$ cat src/rtl/reg_mtimer.sv
// RISC-V style 64-bit machine timer (mtime/mtimecmp) with prescaler behind a register-interface slot.
// Optional REG_MTIMER_SNAPSHOT_EN: a read of MTIME_LO latches mtime[63:32] for a coherent MTIME_HI read.

package reg_mtimer_pkg;
  localparam int unsigned AddrWidth = 32;
  localparam int unsigned DataWidth = 32;
  localparam int unsigned StrbWidth = DataWidth / 8;

  typedef struct packed {
    logic [AddrWidth-1:0] addr;
    logic                 write;
    logic [DataWidth-1:0] wdata;
    logic [StrbWidth-1:0] wstrb;
    logic                 valid;
  } reg_req_t;

  typedef struct packed {
    logic [DataWidth-1:0] rdata;
    logic                 error;
    logic                 ready;
  } reg_rsp_t;
endpackage

module reg_mtimer #(
  parameter type         reg_req_t   = reg_mtimer_pkg::reg_req_t,
  parameter type         reg_rsp_t   = reg_mtimer_pkg::reg_rsp_t,
  parameter int unsigned RegAddrBits = 5
) (
  input  logic     clk_i,
  input  logic     rst_ni,
  input  reg_req_t reg_req_i,
  output reg_rsp_t reg_rsp_o,
  output logic     time_irq_o
);

  localparam int unsigned PscWidth  = 16;
  localparam int unsigned TimeWidth = 64;

  localparam logic [2:0] IdxCtrl      = 3'd0;
  localparam logic [2:0] IdxPrescale  = 3'd1;
  localparam logic [2:0] IdxMtimeLo   = 3'd2;
  localparam logic [2:0] IdxMtimeHi   = 3'd3;
  localparam logic [2:0] IdxMtimecmpLo = 3'd4;
  localparam logic [2:0] IdxMtimecmpHi = 3'd5;
  localparam logic [2:0] IdxStatus    = 3'd6;

  logic                   r_ctrl_en;
  logic                   r_ctrl_irq_en;
  logic [PscWidth-1:0]    r_prescale;
  logic [PscWidth-1:0]    r_psc_cnt;
  logic [TimeWidth-1:0]   r_mtime;
  logic [TimeWidth-1:0]   r_mtimecmp;
  logic                   r_irq;

  logic                   w_ctrl_en_next;
  logic                   w_ctrl_irq_en_next;
  logic [PscWidth-1:0]    w_prescale_next;
  logic [PscWidth-1:0]    w_psc_cnt_next;
  logic [TimeWidth-1:0]   w_mtime_next;
  logic [TimeWidth-1:0]   w_mtimecmp_next;

  logic [RegAddrBits-1:0] w_off;
  logic [2:0]             w_idx;
  logic                   w_err;
  logic                   w_wr;
  logic                   w_rd;
  logic                   w_tick;
  logic                   w_status;
  logic [31:0]            w_live_word;
  logic [31:0]            w_rd_word;
  logic [31:0]            w_merged;
  logic [31:0]            w_mtime_hi_rd;
  logic                   w_unused_addr;

  // Byte-lane merge of a write into the current register contents.
  function automatic logic [31:0] merge_bytes(input logic [31:0] old_v,
                                              input logic [31:0] new_v,
                                              input logic [3:0]  strb);
    logic [31:0] res;
    res = old_v;
    for (int b = 0; b < 4; b++) begin
      if (strb[b]) res[8*b +: 8] = new_v[8*b +: 8];
    end
    return res;
  endfunction

  assign w_unused_addr = ^reg_req_i.addr;

  // Address decode and error classification.
  assign w_off    = reg_req_i.addr[RegAddrBits-1:0];
  assign w_idx    = w_off[4:2];
  assign w_err    = reg_req_i.valid &&
                    ((|w_off[1:0]) || (w_off > RegAddrBits'(24)) ||
                     (reg_req_i.write && (w_idx == IdxStatus)));
  assign w_wr     = reg_req_i.valid && reg_req_i.write && !w_err;
  assign w_rd     = reg_req_i.valid && !reg_req_i.write && !w_err;
  assign w_status = (r_mtime >= r_mtimecmp);
  assign w_tick   = r_ctrl_en && (r_psc_cnt == r_prescale);

  always_comb begin
    w_live_word = '0;
    case (w_idx)
      IdxCtrl:       w_live_word = {30'd0, r_ctrl_irq_en, r_ctrl_en};
      IdxPrescale:   w_live_word = {16'd0, r_prescale};
      IdxMtimeLo:    w_live_word = r_mtime[31:0];
      IdxMtimeHi:    w_live_word = r_mtime[63:32];
      IdxMtimecmpLo: w_live_word = r_mtimecmp[31:0];
      IdxMtimecmpHi: w_live_word = r_mtimecmp[63:32];
      IdxStatus:     w_live_word = {31'd0, w_status};
      default:       w_live_word = '0;
    endcase
  end

  assign w_rd_word = (w_idx == IdxMtimeHi) ? w_mtime_hi_rd : w_live_word;
  assign w_merged  = merge_bytes(w_live_word, reg_req_i.wdata, reg_req_i.wstrb);

  always_comb begin
    reg_rsp_o       = '0;
    reg_rsp_o.ready = reg_req_i.valid;
    reg_rsp_o.error = w_err;
    reg_rsp_o.rdata = w_rd ? w_rd_word : '0;
  end

  // Next-state: prescaler tick advances mtime; a bus write to a timer half overrides the tick.
  always_comb begin
    w_ctrl_en_next     = r_ctrl_en;
    w_ctrl_irq_en_next = r_ctrl_irq_en;
    w_prescale_next    = r_prescale;
    w_psc_cnt_next     = r_psc_cnt;
    w_mtime_next       = w_tick ? (r_mtime + 64'd1) : r_mtime;
    w_mtimecmp_next    = r_mtimecmp;
    if (r_ctrl_en) begin
      w_psc_cnt_next = w_tick ? '0 : (r_psc_cnt + 16'd1);
    end
    if (w_wr) begin
      case (w_idx)
        IdxCtrl: begin
          w_ctrl_en_next     = w_merged[0];
          w_ctrl_irq_en_next = w_merged[1];
        end
        IdxPrescale: begin
          w_prescale_next = w_merged[15:0];
          w_psc_cnt_next  = '0;
        end
        IdxMtimeLo:    w_mtime_next    = {r_mtime[63:32], w_merged};
        IdxMtimeHi:    w_mtime_next    = {w_merged, r_mtime[31:0]};
        IdxMtimecmpLo: w_mtimecmp_next = {r_mtimecmp[63:32], w_merged};
        IdxMtimecmpHi: w_mtimecmp_next = {w_merged, r_mtimecmp[31:0]};
        default: ;
      endcase
    end
  end

  always_ff @(posedge clk_i or negedge rst_ni) begin
    if (!rst_ni) begin
      r_ctrl_en     <= 1'b0;
      r_ctrl_irq_en <= 1'b0;
      r_prescale    <= '0;
      r_psc_cnt     <= '0;
      r_mtime       <= '0;
      r_mtimecmp    <= '1;
      r_irq         <= 1'b0;
    end else begin
      r_ctrl_en     <= w_ctrl_en_next;
      r_ctrl_irq_en <= w_ctrl_irq_en_next;
      r_prescale    <= w_prescale_next;
      r_psc_cnt     <= w_psc_cnt_next;
      r_mtime       <= w_mtime_next;
      r_mtimecmp    <= w_mtimecmp_next;
      r_irq         <= w_ctrl_irq_en_next && (w_mtime_next >= w_mtimecmp_next);
    end
  end

`ifdef REG_MTIMER_SNAPSHOT_EN
  logic [31:0] r_mtime_hi_snap;

  // Latch the upper half on a LO read so a following HI read is coherent.
  always_ff @(posedge clk_i or negedge rst_ni) begin
    if (!rst_ni) begin
      r_mtime_hi_snap <= '0;
    end else if (w_rd && (w_idx == IdxMtimeLo)) begin
      r_mtime_hi_snap <= r_mtime[63:32];
    end
  end

  assign w_mtime_hi_rd = r_mtime_hi_snap;
`else
  assign w_mtime_hi_rd = r_mtime[63:32];
`endif

  assign time_irq_o = r_irq;

endmodule

$ cat config.mk
export PLATFORM = ihp-sg13g2
export DESIGN_NAME = reg_mtimer
export DESIGN_NICKNAME = d
export VERILOG_FILES = /design/src/rtl/reg_mtimer.sv
export SDC_FILE = /design/constraint.sdc
export NUM_CORES = 1
export LEC_CHECK = 0
export BUFFER_PORTS_ARGS = -buffer_cell sg13g2_buf_2
export CAP_MARGIN = 20
export CORE_MARGIN = 25
export CORE_UTILIZATION = 49
export CTS_BUF_LIST = sg13g2_buf_4 sg13g2_buf_8
export CTS_CLUSTER_SIZE = 4
export DETAILED_ROUTE_END_ITERATION = 7
export PLACE_DENSITY_LB_ADDON = 0.1
export SYNTH_ARGS = -nofsm -noshare
export SYNTH_HDL_FRONTEND = slang
export SYNTH_SLANG_ARGS = --single-unit
$ cat constraint.sdc
create_clock -name clk_i -period 2.8 [get_ports clk_i]
set_input_delay 0 -clock clk_i [delete_from_list [all_inputs] [get_ports clk_i]]
set_output_delay 0 -clock clk_i [all_outputs]
set_load 0.02 [all_outputs]
# After elaboration in Yosys (flattened, before gate mapping)
# Index checks and enable logic that the tools add are counted.
# op_classes
add_sub_neg	2
order_cmp	3
n_eq_ne	7
n_mux	18
n_reduce_logical	16
# op_table
op	count
one-hot mux 64 bit (2 select lines)	2
one-hot mux 32 bit (7 select lines)	1
2-to-1 mux 64 bit	3
>= comparator 64 bit	2
adder 64 x 1 -> 64 bit, second input constant	1
2-to-1 mux 16 bit	4
2-to-1 mux 32 bit	2
2-to-1 mux 8 bit	4
adder 16 x 1 -> 16 bit, second input constant	1
equality test 16 bit	1
equality test 3 bit, second input constant	3
logical AND 1 bit	8
equality test 3 x 2 -> 1 bit, second input constant	2
greater-than comparator 5 bit, second input constant	1
AND reduction 2 bit	2
equality test 3 x 1 -> 1 bit, second input constant	1
logical NOT 3 bit	1
logical NOT 1 bit	2
logical OR 1 bit	2
2-to-1 mux 1 bit	2
OR reduction 2 bit	1
# totals
reg_bits	163
in_bits	72
output_inout_bits	35
word_cells	53

# Depth between registers and ports, before layout
# Gate-level depths: netlist (run 1).
# logic_depth
depth_word	9
mapped_depth	20
ltp_nobuf	15

# Worst setup path before layout (run 1)
# OpenSTA, ideal clock, no wires.
# synth_timing
path_kind	register -> register
start	register r_mtime[3]
end	register r_irq, in the netlist time_irq_o
setup_ns	0.117
arrival_time_ns	2.208
t_required_ns	2.683
setup_slack_ns	0.476
path_stages_with_launch	20
n_path_buf	6
synth_period_minus_slack_ns	2.324
path_cell_list	dfrbpq_1 buf_4 and3_1 buf_8 and3_1 buf_1 and3_1 buf_2 and4_1 nand4_1 a221oi_1 buf_2 xnor2_1 and4_1 and4_1 buf_4 and4_1 a221oi_1 nand2_1 a21o_1
# synth_via
word_cells_on_any_way	11
cone_classes	add/sub (1); order compare (2); mux (7); reduce/logical (1)
# synth_rtl
element	line_no	source
start: declaration	51	logic [TimeWidth-1:0] r_mtime;
start signal: assignment	168	r_mtime <= w_mtime_next;
adder 64 x 1 -> 64 bit (*)	130	w_mtime_next = w_tick ? (r_mtime + 64'd1) : r_mtime;
2-to-1 mux 64 bit (*)	130	
one-hot mux 64 bit (2 select lines)	136	case (w_idx)
2-to-1 mux 64 bit (*)	135	if (w_wr) begin
net w_mtime_next[59]	59	logic [TimeWidth-1:0] w_mtime_next;
>= comparator 64 bit (*)	170	r_irq <= w_ctrl_irq_en_next && (w_mtime_next >= w_mtimecmp_next);
logical AND 1 bit (*)	170	
end signal: assignment	170	
end: declaration	53	logic r_irq;
# The timed path passes the listed nets; every way through them passes the cells marked *.
# A chain may end at the register's enable or synchronous reset.

# Worst setup path in the final report (run 1)
# layout_timing
start	register r_mtime[20]
end	register r_irq, in the netlist time_irq_o
# layout_via
elab_chain_cells	7
word_cells_on_any_way	12
cone_classes	add/sub (1); order compare (2); mux (8); reduce/logical (1)
# layout_lines
element	line_no	source
>= comparator 64 bit	97	assign w_status = (r_mtime >= r_mtimecmp);
one-hot mux 32 bit (7 select lines)	102	case (w_idx)
2-to-1 mux 8 bit	82	if (strb[b]) res[8*b +: 8] = new_v[8*b +: 8];
one-hot mux 64 bit (2 select lines)	136	
2-to-1 mux 64 bit	135	
>= comparator 64 bit (*)	170	
logical AND 1 bit (*)	170	
# Every way passes the cells marked *; elsewhere a longest branch is shown, timed or not.

==> results of run 1 <==
[stage by stage]
| step | total power, mW | setup TNS (ns) | setup slack (ns) | utilization [%] | hold WS (ns) |
|---|---|---|---|---|---|
| after global routing | 8.55 | -0.140 | -0.140 | 55.6 | 0.0285 |
| after CTS | 8.14 | 0 | 0.0217 | 55.3 | 0.0213 |
| after floorplan | 5.41 | 0 | 0.476 | - | 0.0914 |
| after global placement | 6.03 | -0.0263 | -0.0263 | 53.0 | 0.203 |
| after detailed placement | 6.07 | -0.0296 | -0.0296 | 53.0 | 0.205 |
| final | 8.22 | 0 | 0.00988 | 55.6 | 0.0550 |
[registers in the layout, indices dropped and copies added, names as in the netlist]
| signal | flops |
|---|---|
| r_psc_cnt | 16 |
| r_mtime | 64 |
| time_irq_o | 1 |
| r_ctrl_irq_en | 1 |
| r_ctrl_en | 1 |
| r_prescale | 16 |
| r_mtimecmp | 64 |
[power by group]
group          switching [mW]  internal (mW)
combinational            1.35          0.908
clock                   0.789           1.29
sequential              0.254           3.63
[per-layer routing]
metal,part of all wire [%],vias to the layer above
Metal3,49,794
Metal4,7.3,49
Metal2,42,7637
Metal5,1.1,-
Metal1,-,7821
[Yosys cell counts (14+ instances only)]
cell        n  area, µm²
a21o_1     28        356
a21oi_1    88        798
a221oi_1   82       1190
a22oi_1    58        629
and2_1     81        735
and3_1     34        432
and4_1     30        435
buf_1     178       1290
buf_2      82        744
buf_4      32        464
buf_8      24        566
dfrbpq_1  163       7990
inv_1      96        523
mux2_1     41        744
nand2_1   177       1280
nand2b_1   49        445
nand3_1    87        789
nand3b_1   14        178
nand4_1    63        686
nor2_1    203       1470
nor2b_1    16        145
nor3_1     61        553
nor4_1     23        250
o21ai_1   161       1460
or2_1      39        354
xnor2_1    47        682
xor2_1     58        842
[tightest hold or removal path, cell delays in order]
cell and delay, ns:
buf_2 0.06, nand2b_1 0.08, o21ai_1 0.06, a221oi_1 0.12
[area by class of cell]
class	count	area (µm²)	area share (%)
clock buffer	49	1160	3.86
inverter	96	523	1.74
timing repair buffer	587	4870	16.2
clock inverter	3	16.3	0.0545
sequential	163	8000	26.7
multi-input combinational	1486	15400	51.4
[worst paths after layout]
path | slack [ns] | startpoint | to
max | 0.01 | r_mtime[20] | time_irq_o
min | 0.05 | reg_req_i[33] | r_mtime[28]
max reg2reg | 0.01 | r_mtime[20] | time_irq_o
min reg2reg | 0.31 | r_prescale[12] | r_prescale[12]
max in group asynchronous | 1.51 | rst_ni | r_mtimecmp[14]
min in group asynchronous | 0.29 | rst_ni | r_mtimecmp[55]
[logic make-up after synthesis]
logic type                after synthesis  synth area share, %
muxes                                  47                 3.61
DFF                                   163                 29.6
AOI/OAI and AO/OA                     418                 16.5
and+or+nand+nor                       916                 31.1
buffers and inverters                 413                 13.5
xor gates and xnor gates              105                 5.65
[timing repair]
action | 4_1_cts | 5_1_grt
gates resized for setup | 2 | 21
setup endpoints to repair | 1 | 1
pin swaps | 3 | 16
setup buffers | 1 | 9
hold endpoints to repair | 3 | 0
hold buffers | 2 | 0
==> flow_summary.ini, run 1 <==
[layout]
antenna_cells = 0
final_cell_mix = buf_1, nor2_1, nand2_1
fillers = 3232
drive_above_1_share_pct = 11.5
fin_nets = 2455
area_growth_pct = 11.1
layout_commonest_cell = buf_1
design_area_um2 = 30000
stdcell_count = 2384

[worst_setup_path]
worstPathBufferInverterCount = 3
slowest_stage = dfrbpq_1
critPathTopFamily = simple AND/OR/NAND/NOR gates
worst-path-stages = 16
endpoint_kind = register
worstPathRequired_ns = 2.98
worstPathMaxFanout = 7
cp-start-kind = register
path_class = register to register
cpPeakStageDelay_ns = 0.25
cp_cell_sequence = nand4_1 > buf_1 > nor4_1 > buf_1 > buf_2 > and3_1 > nand3_1 > nand2b_1 > mux2_1 > mux2_1 > nor2_1 > and4_1 > and4_1 > a221oi_1 > nand2_1 > a21o_1
r2r_cells = 16
arrival_ns = 2.97

[power]
power.density_nw_per_um2 = 274
ir_drop_v = 0.00717
p_leak_nw = 1610

[detailed_routing]
metal2_length_um = 34600
dr_wl_metal3_um = 40300
routed_wirelength_um = 81800
drtIter0Drc = 1250
first_pass_iters = 5
drtAntennaViolNets = 0
viasPerCell = 6.84
wire_per_inst_um = 34.3
num_vias = 16300
drcViolationCount = 0
wl_metal4_um = 5990

[outcome]
violations = fanout limit
status = complete, but fails checks

[timing]
max-slew-margin-rel_pct = 84.4
slew_viol_final = 0
clock.fmax_mhz = 358
fanout_violations = 1
post-route-min-period_ns = 2.79
setup_violations = 0
final.period_utilization_pct = 99.6
finalHoldViolCount = 0
worst_pin_slew_ns = 0.392
rsz0062_at_grt = yes
finClkSkew_ns = 0.0119

[logic_synthesis]
synth_nets = 2134
synthesis.area_um2 = 27000
synth_ff_type = dfrbpq_1
netlist_instances = 2062
synth_warnings = 1
ys_seq_area_share_pct = 29.6
ys_seq_elements = 163
synth_cell_type_count = 37
syn_avg_cell_area_um2 = 13.1

[cts]
cts-root-buf = buf_8
clkSinkCount = 163
cts_buffer_depth = 3
clkSlewWorstSetupHoldPaths_ns = 0.03
htree_levels = 5
clk_latency_ns = 0.32
cts_tree = built
numCtsBuffers = 49

[floorplanning]
die_h_um = 285
core_area_um2 = 53900
tap_cells = 0
die_width_um = 285
dieArea_um2 = 81000
row_count = 61
io_pins = 107
start_util_pct = 50.0

[placed_design]
io_buffers = 79
placedCellCount = 2320
place.gp.congestion = 0.579
placed_area_um2 = 28600
hpwl_um = 68800

[grt]
track_usage_pct = 13.0
grt_max_degree = 17
grt.busiest_layer = Metal2
use_metal2_pct = 27.9
grt_pass1_vias = 15900
grt_pass1_wl_um = 118000
grtUsagemetal3_pct = 23.4
gr-total-overflow = 0
antenna_found_initial = 0
grtUsagemetal4_pct = 0.671

[hold_path]
hold_depth = 4
hold_class = input pin to register

[job]
maxCapViolCount = 0
Power figures use the tool's default switching activity.
==> inputs of run 2 (changes only) <==
--- a/config.mk
+++ b/config.mk
@@ -5,6 +5,7 @@
 export SDC_FILE = /design/constraint.sdc
 export NUM_CORES = 1
 export LEC_CHECK = 0
+export ABC_AREA = 1
 export BUFFER_PORTS_ARGS = -buffer_cell sg13g2_buf_2
 export CAP_MARGIN = 20
 export CORE_MARGIN = 25
==> flow_summary.ini, run 2 <==
[outcome]
status = complete, but fails checks
violations = fanout limit, setup timing

[worst_setup_path]
worstPathMaxFanout = 4
endpoint_kind = register
reg2reg_from = r_psc_cnt[12]
path_class = register to register
timing.rr.end = time_irq_o
crit_end = time_irq_o
rrSetupSlack_ns = -0.28
cp-start-kind = register
worstPathRequired_ns = 2.99
arrival_ns = 3.27
startpoint = r_psc_cnt[12]
r2r_cells = 24

[cts]
clk_latency_ns = 0.31
cts_tree = built
clkSinkCount = 163
clkSlewWorstSetupHoldPaths_ns = 0.03
numCtsBuffers = 49
htree_levels = 5
cts_buffer_depth = 3
cts-root-buf = buf_8

[timing]
final.period_utilization_pct = 110
fin_hold_ws_ns = 0.0336
max-slew-margin-rel_pct = 82.5
setup_ws_ns = -0.282
post-route-min-period_ns = 3.08
rsz0062_at_grt = yes
fanout_violations = 1
final.setup.tns_ns = -0.282
slew_viol_final = 0
worst_pin_slew_ns = 0.439
finalHoldViolCount = 0
setup_violations = 1
clock.fmax_mhz = 324
finClkSkew_ns = 0.0112

[logic_synthesis]
synth_top_cell_area_share_pct = 33.7
synth_top_area_cell = dfrbpq_1
synth_nets = 2079
synth_cell_type_count = 40
ys_seq_area_share_pct = 33.7
synthesis.area_um2 = 23700
synth_ff_type = dfrbpq_1
netlist_instances = 2007
synthTopCellsByCount = nand2_1, o21ai_1, nor2_1
synth.top_cells.by_area = dfrbpq_1, nand2_1, o21ai_1
ys_seq_elements = 163
yosysMostFrequentCell = nand2_1
syn_avg_cell_area_um2 = 11.8
synth_warnings = 1

[layout]
area_growth_pct = 20.5
ff_latch_area_um2 = 7990
fillers = 2780
antenna_cells = 0
drive_above_1_share_pct = 9.59
final_cell_mix = buf_1, nand2_1, o21ai_1
reg.largest.list = r_mtime: 64 flops, r_mtimecmp: 64 flops
multi_input_area_um2 = 13000
layout_commonest_cell = buf_1
fin_nets = 2595

[floorplanning]
die_width_um = 270
start_util_pct = 50.2
io_pins = 107
row_count = 57
die_h_um = 270
dieArea_um2 = 72900
tap_cells = 0
core_area_um2 = 47300

[grt]
grt_pass1_wl_um = 107000
grt_max_degree = 17
track_usage_pct = 12.9
grt_pass1_vias = 15000
gr-total-overflow = 0
antenna_found_initial = 0

[detailed_routing]
routed_wirelength_um = 72700
num_vias = 15900
drtAntennaViolNets = 0
drtIter0Drc = 1353
viasPerCell = 6.31
first_pass_iters = 6
wire_per_inst_um = 28.8
drcViolationCount = 0

[hold_path]
hold_class = input pin to register

[power]
ir_drop_v = 0.0139
power.density_nw_per_um2 = 300
p_leak_nw = 1290

[placed_design]
io_buffers = 79
hpwl_um = 60700
place.gp.congestion = 0.591

[job]
maxCapViolCount = 0
run 2: cell count changes after synthesis, moves of 29 or more:
cell,before,now
nand4_1,63,19
o21ai_1,161,251
nand2_1,177,382
mux2_1,41,5
nor2_1,203,232
buf_2,82,43
and2_1,81,21
and3_1,34,3
xor2_1,58,6
a221oi_1,82,14
buf_1,178,126
inv_1,96,214
run 2: worst max-delay path, cell delays in order (launching register included):
cell	delay (ns)
dfrbpq_2	0.21
inv_4	0.03
a22oi_1	0.13
nand3_1	0.14
nor4_2	0.17
nand2_2	0.12
buf_8	0.11
nor4_2	0.16
nand4_1	0.19
buf_2	0.13
nand3b_1	0.22
nor4_2	0.20
nand2_1	0.10
buf_4	0.11
nor2b_2	0.06
nand2_1	0.05
nand3_1	0.07
nand2_1	0.08
a22oi_1	0.15
nand3_1	0.14
nor2b_2	0.07
nand2_2	0.09
nor3_2	0.11
nand2_2	0.07
a21oi_2	0.05
run 2: metrics by stage:
step	setup slack [ns]	power [mW]	cells	cell area, µm²	util (%)
floorplan	0.270	5.48	2007	23700	-
global route	-0.557	8.99	2524	28600	60.5
finish	-0.282	8.58	2524	28600	60.5
global placement	-0.191	6.40	2465	27300	57.8
CTS	-0.189	8.52	2522	28600	60.4
detailed placement	-0.283	6.45	2465	27300	57.8
run 2: layout make-up:
type                       instances  share of cell area, %
timing repair buffer             649                   18.3
sequential                       163                   27.9
clock buffer                      49                   4.04
multi-input combinational       1442                   45.4
inverter                         218                   4.26
clock inverter                     3                 0.0571
run 2: worst min-delay path by stage:
stage                   from       endpoint  cells past startpoint
2_1_floorplan   reg_req_i[0]   reg_rsp_o[0]                      1
3_5_place_dp    reg_req_i[0]   reg_rsp_o[0]                      2
6_report       reg_req_i[11]  r_prescale[6]                      5
4_1_cts        reg_req_i[11]  r_prescale[6]                      5
3_3_place_gp    reg_req_i[0]   reg_rsp_o[0]                      2
5_1_grt         reg_req_i[9]  r_mtimecmp[4]                      4
run 2: per-layer routing:
| metal | vias to the layer above | GRT usage [%] | wire, µm |
|---|---|---|---|
| Metal4 | 20 | 0.920 | 7020 |
| Metal3 | 857 | 20.0 | 31400 |
| Metal5 | - | 0 | 114 |
| Metal1 | 7714 | - | - |
| Metal2 | 7339 | 32.1 | 34200 |
run 2: report_power, final:
part	switching, mW	total, mW	internal [mW]
registers	0.247	3.97	3.72
clock network	0.792	2.08	1.29
logic	1.53	2.54	1.00
total	2.57	8.58	6.01
run 2: kinds of logic (layout without fill, tap and decap cells):
logic type,after synthesis,count (layout),synth area share [%]
and+or+nand+nor,928,928,32.3
DFF,163,163,33.7
buffers and inverters,402,919,11.7
muxes,5,5,0.382
AOI/OAI and AO/OA,459,459,18.9
xor gates and xnor gates,50,50,3.06
run 2: timing repair:
item	4_1_cts	5_1_grt
hold endpoints to repair	3	0
setup endpoints to repair	1	1
hold buffers	3	0
pin swaps	1	3
setup buffers	2	2
resized for setup	6	1
==> inputs of run 3 (changes only) <==
--- a/config.mk
+++ b/config.mk
@@ -9,7 +9,7 @@
 export BUFFER_PORTS_ARGS = -buffer_cell sg13g2_buf_2
 export CAP_MARGIN = 20
 export CORE_MARGIN = 25
-export CORE_UTILIZATION = 49
+export CORE_UTILIZATION = 50
 export CTS_BUF_LIST = sg13g2_buf_4 sg13g2_buf_8
 export CTS_CLUSTER_SIZE = 4
 export DETAILED_ROUTE_END_ITERATION = 7
==> flow_summary.ini, run 3 (synthesis gave the netlist of run 2 again) <==
[detailed_routing]
first_pass_iters = 5
viasPerCell = 6.29
num_vias = 15900
drtAntennaViolNets = 0
routed_wirelength_um = 69500
wire_per_inst_um = 27.6
drtIter0Drc = 1335
drcViolationCount = 0

[worst_setup_path]
cpPeakStageDelay_ns = 0.19
critPathTopFamily = simple AND/OR/NAND/NOR gates
worstPathRequired_ns = 2.98
worstPathBufferInverterCount = 4
endpoint_kind = register
slowest_stage = dfrbpq_2
cp-start-kind = register
worstPathMaxFanout = 4
worst-path-stages = 28
r2r_cells = 28
arrival_ns = 3.24
path_common_cell = nand2_2
path_class = register to register

[power]
power.density_nw_per_um2 = 299
p_leak_nw = 1250
power_mw = 8.56
ir_drop_v = 0.00929

[placed_design]
hpwl_um = 58000
dp_slack_ns = -0.390
place.gp.congestion = 0.555
placed_area_um2 = 27100
io_buffers = 79

[layout]
design_area_um2 = 28700
final_cell_mix = buf_1, nand2_1, o21ai_1
ff_latch_area_um2 = 8000
reg.largest.list = r_mtime: 64 flops, r_mtimecmp: 64 flops
multi_input_area_um2 = 13100
fillers = 2699
layout_commonest_cell = buf_1
fin_nets = 2591
fin_util_pct = 61.3
area_growth_pct = 20.8
antenna_cells = 0
drive_above_1_share_pct = 11.2

[hold_path]
hold_depth = 4
hold_class = input pin to register

[floorplanning]
start_util_pct = 50.7
row_count = 57
core_area_um2 = 46700
die_width_um = 268
dieArea_um2 = 71700
io_pins = 107
die_h_um = 268
tap_cells = 0

[timing]
finClkSkew_ns = 0.00910
final.period_utilization_pct = 109
max-slew-margin-rel_pct = 76.7
rsz0062_at_grt = yes
setup_ws_ns = -0.262
finalHoldViolCount = 0
setup_violations = 1
worst_pin_slew_ns = 0.583
post-route-min-period_ns = 3.06
clock.fmax_mhz = 327
fanout_violations = 1
slew_viol_final = 0

[grt]
grt_pass1_vias = 14800
track_usage_pct = 12.4
gr-total-overflow = 0
antenna_found_initial = 0
grt_max_degree = 17
grt_pass1_wl_um = 103000

[cts]
clkSinkCount = 163
cts_tree = built
htree_levels = 5
cts-root-buf = buf_8
numCtsBuffers = 49
clk_latency_ns = 0.31
cts_buffer_depth = 3
clkSlewWorstSetupHoldPaths_ns = 0.03

[outcome]
status = complete, but fails checks
violations = fanout limit, setup timing

[job]
maxCapViolCount = 0
run 3: repair_timing:
action / CTS / global route
cloned: 0 / 0
setup endpoints to repair: 1 / 1
pin swaps: 23 / 27
resized for setup: 14 / 19
hold buffers: 3 / 0
hold endpoints to repair: 6 / 0
setup buffers: 21 / 9
run 3: stage by stage:
stage	hold slack, ns	setup TNS (ns)	instances
3_3_place_gp	0.168	-0.397	2435
5_1_grt	0.0551	-0.444	2520
2_1_floorplan	0.0914	0	2007
3_5_place_dp	0.176	-0.390	2435
6_report	0.0600	-0.262	2520
4_1_cts	0.0332	-0.170	2511
run 3: cell type report:
type | count | share of cell area, %
flip-flops and latches | 163 | 27.9
clock inverters | 3 | 0.0570
repair buffers | 645 | 18.2
clock buffers | 49 | 4.03
inverters | 218 | 4.26
multi-input cells | 1442 | 45.6
run 3: path summary, 6_finish.rpt:
| check | startpoint | endpoint | slack, ns |
|---|---|---|---|
| min in group asynchronous | rst_ni | r_mtime[19] | 0.33 |
| worst max-delay path | r_prescale[9] | time_irq_o | -0.26 |
| worst min register to register | r_mtimecmp[33] | r_mtimecmp[33] | 0.35 |
| worst max register to register | r_prescale[9] | time_irq_o | -0.26 |
| max in group asynchronous | rst_ni | r_mtimecmp[36] | 1.65 |
| worst min-delay path | reg_req_i[36] | r_mtimecmp[31] | 0.06 |
run 3: where the power goes:
| group | internal (mW) | switching [mW] |
|---|---|---|
| sequential | 3.72 | 0.240 |
| clock | 1.28 | 0.776 |
| combinational | 0.998 | 1.54 |
| total | 6.01 | 2.55 |
run 3: worst min-delay path: stages:
cell and delay, ns:
buf_2 0.06, o21ai_1 0.12, nand2_1 0.06, o21ai_1 0.08
run 3: layer usage:
metal	vias to the layer above	routed length (µm)	global-route usage, %
Metal1	7712	-	-
Metal2	7236	32600	30.1
Metal3	881	29400	19.1
Metal4	22	7170	1.56
Metal5	-	223	0
